[src/rtl/pe_booth_seq.sv]
// Systolic PE with a sequential radix-4 Booth multiplier and a wide, clearable accumulator.
// Handshake: an operation is accepted on a rising edge where in_valid && in_ready; in_ready is high only in IDLE.
module pe_booth_seq #(
  parameter int REG_WIDTH = 8,
  parameter int ACC_WIDTH = 2*REG_WIDTH+8
) (
  input  logic                 clk,
  input  logic                 reset,
  input  logic                 in_valid,
  output logic                 in_ready,
  input  logic [REG_WIDTH-1:0] A,
  input  logic [REG_WIDTH-1:0] B,
  input  logic                 signed_mode,
  input  logic                 acc_clear,
  output logic [REG_WIDTH-1:0] a_out,
  output logic [REG_WIDTH-1:0] b_out,
  output logic                 fwd_valid,
  output logic [ACC_WIDTH-1:0] C,
  output logic                 busy,
  output logic                 done,
  output logic [1:0]           dbg_state
);

  localparam int N  = REG_WIDTH/2 + 1;
  localparam int XW = REG_WIDTH + 2;
  localparam int PW = 2*REG_WIDTH + 2;
  localparam int CW = $clog2(N) + 1;
  localparam int SW = CW + 1;

  typedef enum logic [1:0] {S_IDLE = 2'd0, S_MUL = 2'd1, S_ACC = 2'd2} state_t;

  state_t                 r_state, w_next_state;
  logic [XW-1:0]          r_a_ext;
  logic [XW:0]            r_win;
  logic [PW-1:0]          r_p;
  logic [CW-1:0]          r_cnt;
  logic                   r_signed;
  logic [REG_WIDTH-1:0]   r_a_out, r_b_out;
  logic                   r_fwd_valid, r_done;
  logic [ACC_WIDTH-1:0]   r_c;

  logic                   w_accept, w_last;
  logic [XW-1:0]          w_a_ext_in, w_b_ext_in;
  logic [PW-1:0]          w_a_wide, w_a_sh, w_a_sh2, w_term;
  logic [SW-1:0]          w_sh, w_sh1;
  logic [ACC_WIDTH-1:0]   w_prod_ext;

  assign in_ready  = (r_state == S_IDLE);
  assign busy      = (r_state != S_IDLE);
  assign dbg_state = r_state;
  assign w_accept  = in_valid && in_ready;
  assign w_last    = (r_cnt == CW'(N-1));

  assign a_out     = r_a_out;
  assign b_out     = r_b_out;
  assign fwd_valid = r_fwd_valid;
  assign done      = r_done;
  assign C         = r_c;

  always_comb begin
    w_a_ext_in = {2'b00, A};
    w_b_ext_in = {2'b00, B};
    if (signed_mode) begin
      w_a_ext_in = {{2{A[REG_WIDTH-1]}}, A};
      w_b_ext_in = {{2{B[REG_WIDTH-1]}}, B};
    end
  end

  // The latched multiplicand already carries its sign in the top bit, so always sign-extend it.
  assign w_a_wide = PW'($signed(r_a_ext));
  assign w_sh     = {r_cnt, 1'b0};
  assign w_sh1    = w_sh + SW'(1);
  assign w_a_sh   = w_a_wide << w_sh;
  assign w_a_sh2  = w_a_wide << w_sh1;

  always_comb begin
    w_term = '0;
    case (r_win[2:0])
      3'b001, 3'b010: w_term = w_a_sh;
      3'b011:         w_term = w_a_sh2;
      3'b100:         w_term = -w_a_sh2;
      3'b101, 3'b110: w_term = -w_a_sh;
      default:        w_term = '0;
    endcase
  end

  always_comb begin
    w_prod_ext = ACC_WIDTH'(r_p[2*REG_WIDTH-1:0]);
    if (r_signed) w_prod_ext = ACC_WIDTH'($signed(r_p[2*REG_WIDTH-1:0]));
  end

  always_comb begin
    w_next_state = r_state;
    case (r_state)
      S_IDLE:  if (w_accept) w_next_state = S_MUL;
      S_MUL:   if (w_last) w_next_state = S_ACC;
      S_ACC:   w_next_state = S_IDLE;
      default: w_next_state = S_IDLE;
    endcase
  end

  always_ff @(posedge clk) begin
    if (reset) r_state <= S_IDLE;
    else       r_state <= w_next_state;
  end

  always_ff @(posedge clk) begin
    if (reset) begin
      r_a_ext     <= '0;
      r_win       <= '0;
      r_p         <= '0;
      r_cnt       <= '0;
      r_signed    <= 1'b0;
      r_a_out     <= '0;
      r_b_out     <= '0;
      r_fwd_valid <= 1'b0;
      r_done      <= 1'b0;
      r_c         <= '0;
    end else begin
      r_fwd_valid <= 1'b0;
      r_done      <= 1'b0;
      if (acc_clear && r_state != S_ACC) r_c <= '0;
      case (r_state)
        S_IDLE: if (w_accept) begin
          r_a_ext     <= w_a_ext_in;
          r_win       <= {w_b_ext_in, 1'b0};
          r_signed    <= signed_mode;
          r_p         <= '0;
          r_cnt       <= '0;
          r_a_out     <= A;
          r_b_out     <= B;
          r_fwd_valid <= 1'b1;
        end
        S_MUL: begin
          r_p   <= r_p + w_term;
          r_win <= {{2{r_win[XW]}}, r_win[XW:2]};
          r_cnt <= r_cnt + CW'(1);
        end
        S_ACC: begin
          // A coincident clear turns the accumulate into a load of the fresh product.
          r_c    <= (acc_clear ? '0 : r_c) + w_prod_ext;
          r_done <= 1'b1;
        end
        default: ;
      endcase
    end
  end

endmodule

[config.mk]
export PLATFORM = asap7
export DESIGN_NAME = pe_booth_seq
export DESIGN_NICKNAME = d
export VERILOG_FILES = /design/src/rtl/pe_booth_seq.sv
export SDC_FILE = /design/constraint.sdc
export NUM_CORES = 1
export LEC_CHECK = 0
export BUFFER_PORTS_ARGS = -buffer_cell BUFx2_ASAP7_75t_R
export CORE_ASPECT_RATIO = 1.4
export CORE_MARGIN = 2
export CORE_UTILIZATION = 55
export CORNER = BC
export DETAILED_ROUTE_END_ITERATION = 12
export PLACE_DENSITY = 0.76
export SLEW_MARGIN = 20
export SYNTH_ARGS = -nofsm -noshare
export SYNTH_HDL_FRONTEND = slang
export SYNTH_SLANG_ARGS = --single-unit
[constraint.sdc]
# times in ps, capacitances in fF
create_clock -name clk -period 1050 [get_ports clk]
set_clock_uncertainty 15 [all_clocks]
set_input_delay 52.5 -clock clk [delete_from_list [all_inputs] [get_ports clk]]
set_output_delay 52.5 -clock clk [all_outputs]
set_load 1 [all_outputs]
# After elaboration in Yosys (flattened, before gate mapping)

Index checks and enable logic that the tools add are counted.

Bits in writable memories: 0
Bits in latches: 0
Output and inout bits: 46
Input port bits: 21
Memories kept: 0
Logic and storage cells: 65
Flip-flop bits (word level): 88
ROM bits: 0

$lt $le $gt $ge: 0
Eq/ne operators: 12
Multiplexer cells: 18
Multiply operators: 0
$add $sub $neg: 6
Bitwise logic cells: 2
Shift-type cells: 2
Reduce and logical (&&, ||, !) cells: 13
Divide/modulo/power cells: 0

Operators with widths:

| cell                  | count |
|---|---|
| $mux W24              | 4 |
| $pmux W18 S4          | 1 |
| $neg A18 Y18          | 2 |
| $pmux W18 S2          | 1 |
| $shl A18 B5 Y18       | 2 |
| $add A24 B24 Y24      | 1 |
| $pmux W11 S2          | 1 |
| $mux W10              | 2 |
| $add A18 B18 Y18      | 1 |
| $mux W18              | 1 |
| $mux W11              | 1 |
| $eq A3 B3 Y1 const B  | 3 |
| $pmux W4 S2           | 1 |
| $eq A3 B2 Y1 const B  | 2 |
| $reduce_and A2 Y1     | 3 |
| $reduce_bool A2 Y1    | 3 |
| $reduce_or A2 Y1      | 3 |
| $add A5 B1 Y5 const B | 1 |
| $add A4 B1 Y4 const B | 1 |
| $eq A4 B3 Y1 const B  | 1 |
| $mux W2               | 2 |
| $mux W4               | 1 |
| $ne A2 B2 Y1 const B  | 2 |
| $pmux W2 S2           | 1 |
| other kinds (9)       | 12 |

# Logic depth before layout (Yosys ltp)

Depth in word-level cells: 6
Gate-level depth with buffers: 18
Gate-level depth less buffers: 16

# Worst setup path after synthesis

OpenSTA, ideal clock, no wires.

Path kind: input to register
Start point: input acc_clear
End point: register r_c[20] (netlist: C[20])
Setup slack: 608.9 ps
Required time: 1019.9 ps
Path buffers: 1
Library setup time: 15.1 ps
Arrival: 411.0 ps
Stages: 17
Path through: BUFx2 INVx1 OAI21x1 MAJx2 FAx1 OAI21x1 OR4x1 AND3x1 OA211x2 OA22x2 OR4x1 AO32x1 AO22x1 AO21x1 AND3x1 XOR2x2 AO21x1

Cells in the longest elaborated chain, start to end: 3
Elaborated cells between the ends (all ways): 5
Classes of those cells: add/sub (1); mux (2); reduce/logical (2)

Ends and longest elaborated chain:

| item                   | line | RTL |
|---|---|---|
| start: declaration     | 14   | `input logic acc_clear,` |
| $mux W24               | 141  | `r_c <= (acc_clear ? '0 : r_c) + w_prod_ext;` |
| $add A24 B24 Y24       | 141  |  |
| $mux W24               | 123  | `case (r_state)` |
| end signal: assignment | 141  |  |
| end: declaration       | 40   | `logic [ACC_WIDTH-1:0] r_c;` |

Parallel ways exist; a longest one is shown, timed or not.
A chain may end at the register's enable or synchronous reset.

# Worst setup path after layout

Start point: register r_cnt[0]
End point: register r_p[15]

Cells in the longest elaborated chain, start to end: 6
Elaborated cells between the ends (all ways): 8
Classes of those cells: add/sub (4); shift (2); mux (2)

Ends and longest elaborated chain:

| item                     | line | RTL |
|---|---|---|
| start: declaration       | 36   | `logic [CW-1:0] r_cnt;` |
| start signal: assignment | 137  | `r_cnt <= r_cnt + CW'(1);` |
| $add A5 B1 Y5            | 72   | `assign w_sh1 = w_sh + SW'(1);` |
| $shl A18 B5 Y18          | 74   | `assign w_a_sh2 = w_a_wide << w_sh1;` |
| $neg A18 Y18             | 81   | `3'b100: w_term = -w_a_sh2;` |
| $pmux W18 S4 *           | 78   | `case (r_win[2:0])` |
| $add A18 B18 Y18 *       | 135  | `r_p <= r_p + w_term;` |
| $pmux W18 S2 *           | 123  |  |
| end signal: assignment   | 135  |  |
| end: declaration         | 35   | `logic [PW-1:0] r_p;` |

Every way passes the cells marked *; elsewhere a longest branch is shown, timed or not.

==> results_dict.tcl <==
set metrics [dict create \
    status "finished clean" \
    synth_net_count 982 \
    drt-total-wl_mm 2.43 \
    synthTopCellsByArea "DFFHQNx1 (20%), XNOR2x2 (7.4%), OA211x2 (5.9%), OA21x2 (5.5%), AND2x2 (4.6%)" \
    drt-wirelength-per-cell_um 2.23 \
    holdCritStartpoint "B[7]" \
    tritoncts_num_sinks 77 \
    irDropWorstVdd_mv 0.986 \
    rrSetupSlack_ps 527 \
    m4_wirelength_um 183 \
    synth.avg_cell_area_um2 0.118 \
    io_pins 67 \
    fmax_mhz 1910 \
    cts.reportedPaths.clkPinSlew_ps 24 \
    drive_above_1_share 0.448 \
    cp_slowest_cell "DFFHQNx1" \
    die-height_um 21.0 \
    cp-startpoint "r_cnt[0]" \
    post-synth-top-area-fraction 0.199 \
    portBuffers 66 \
    layout.nets 982 \
    fp.dieW_um 16.1 \
    crit_buf_inv 0 \
    placeableCoreArea_um2 202 \
    finalCritPeriodShare 0.498 \
    die_area_um2 338 \
    critPathKind "register to register" \
    ys_seq_area_frac 0.199 \
    fin_tns_setup_ps 0 \
    routabilityCongestion 0.553 \
    grt_util_all_layers 0.0851 \
    power.leakage_nw 81.0 \
    grt_overflow 0 \
    dp_cells 1071 \
    crit_path_max_incr_delay_ps 102 \
    clock_tree.root_cell "BUFx4" \
    worstMarginPinSlew_ps 209 \
    first_iteration_detailed_routing_drc_count 344 \
    finalSetupViolCount 0 \
    unrepaired_setup_endpoints_after_global_routing "false" \
    worstPathRequired_ps 1078 \
    cts_hold_repair.buffers 0 \
    path_delay_family "compound AO/OA/AOI/OAI gates" \
    grt_start_max_net_pins 44 \
    launch_point_of_the_worst_reg_to_reg_path "r_cnt[0]" \
    cts_buffer_depth 2 \
    start_util 0.561 \
    htree_num_levels 3 \
    cp_data_arrival_time_ps 552 \
    clkLatencyLatePin_ps 51 \
    wire_length_of_the_first_global_routing_pass_mm 3.82 \
    grt_pass1_vias 7821 \
    crit_path_end_kind "register" \
    timing.slew.headroom 0.345 \
    power_per_cell_area_mw_per_mm2 3170 \
    holdCritPathClass "input port to register" \
    m3RoutedLength_mm 1.36 \
    cp_cell_sequence "OA211x2, OR4x1, AOI211x1, AND4x1, XNOR2x2, AOI221x1, NOR2x1, AO211x2, AO211x2, AND4x1, AND3x1, OA31x2" \
    instances_no_fill 1087 \
    cts_setup_buffers 0 \
    maximum_fanout_encountered_on_the_critical_timing_path 30 \
    synth-seq-cells 77 \
    synth.distinct_cells 48 \
    rows 62 \
    synthesis_to_layout_area_growth_pct 4.11 \
    slew_limit_fails 0 \
    timing_hold_violations_final 0 \
    crit_path_start_kind "register" \
    cts_made_buffers 9 \
    postSynthCellCount 958 \
    clock_tree_from_tritoncts "built" \
    ratio_of_routed_vias_to_standard_cells 7.92 \
    final.min_clock_period_ps 523 \
    routedLengthm2_um 843 \
    post-synth-top-area-cell "DFFHQNx1" \
    drt.antenna.violating_nets 0 \
    holdWs_ps 4.21 \
    num_antenna_cells 0 \
    drt_drc_violations_left 0 \
    dpl_cell_area_um2 116 \
    synth.cell_area_um2 113 \
    via_count 8609 \
    firstDrtPassIters 4 \
    ys.warnings.count 1 \
    post_cts.resized_instances 0 \
    max_cap_viol_count 0 \
    hpwlAfterDp_mm 1.86 \
    finish.instance_area_um2 118 \
]
[power breakdown]
group	switching, mW	internal, mW	leakage [nW]	total (mW)
Clock	0.0494	0.0282	1.31	0.0777
Sequential	0.0146	0.119	12.6	0.134
Combinational	0.0818	0.0802	67.1	0.162
[layout make-up]
cell class / instances / area (um2)
clock buffer: 10 / 1.04
timing repair buffer: 67 / 4.90
clock inverter: 6 / 1.09
fill: 1162 / 83.9
multi-input combinational: 728 / 81.2
tap: 124 / 3.62
inverter: 75 / 3.38
sequential: 77 / 22.5
[worst reg2reg max path: stages (launching register included)]
cell,delay (ps)
DFFHQNx1,102
OA211x2,71
OR4x1,35
AOI211x1,45
AND4x1,49
XNOR2x2,27
AOI221x1,26
NOR2x1,30
AO211x2,30
AO211x2,19
AND4x1,27
AND3x1,21
OA31x2,19
[registers in the layout (all words and copies together), names as in the netlist, 2 cells and up]
signal and cells:
r_p 16, b_out 8, dbg_state 2, r_cnt 4, C 24, r_win 11
r_a_ext 9
[stage by stage]
step,worst slack [ps],total power [mW],util
finish,527,0.374,0.584
global route,514,0.384,0.584
CTS,531,0.373,0.584
detailed placement,523,0.299,0.573
global placement,528,0.298,0.573
floorplan,609,0.287,-
[metal layers]
| layer | share of wire | GRT usage | up-vias |
|---|---|---|---|
| M1 | - | - | 3394 |
| M2 | 0.35 | 0.164 | 4770 |
| M3 | 0.56 | 0.203 | 395 |
| M4 | 0.075 | 0.0213 | 50 |
| M5 | 0.018 | 0.0166 | 0 |
| M6 | 0 | 0 | 0 |
| M7 | 0 | 0 | - |
[final timing paths]
check	cells past startpoint	to
worst min register to register	1	r_win[6]
worst max-delay path	12	r_p[15]
worst max register to register	12	r_p[15]
worst min-delay path	3	r_win[8]
[cells by family (layout without fill, tap and decap cells)]
family                   Yosys count  after routing  synth area share
buffers and inverters            153            158            0.0829
AND/OR/NAND/NOR                  361            361             0.290
AO/OA/AOI/OAI                    290            290             0.321
adder cells (fa/ha/maj)           16             16            0.0205
flip-flops                        77             77             0.199
XOR/XNOR                          61             61            0.0865
[cell usage in the layout (no fill, tap or decap), types with 50 or more instances in the layout]
cell and instances:
AND3x1 54, AND2x2 59, OA211x2 57, OA21x2 61, INVx1 70, XNOR2x2 52
AO21x1 50, OR2x2 56, NAND2x1 55, DFFHQNx1 77, BUFx2 66
[synth_stat cells (all sizes together)]
master,n
AO221,9
AOI221,5
AND4,15
INV,75
NOR3,3
FA,3
AND3,55
OAI22,3
OA211,57
AO33,1
OA221,1
AO222,1
AND5,1
OAI21,16
OR5,5
BUF,78
DFFHQN,77
AOI21,20
OR2,56
XOR2,9
OA31,10
OR4,20
AO32,14
AO211,9
MAJ,13
AOI211,15
NOR2,42
AO22,3
OA33,1
OR3,46
AO31,5
NAND2,55
NAND3,3
OA21,61
AOI22,5
AND2,60
OA22,4
XNOR2,52
AO21,50
Note: power is estimated with default switching activity, not from simulation.
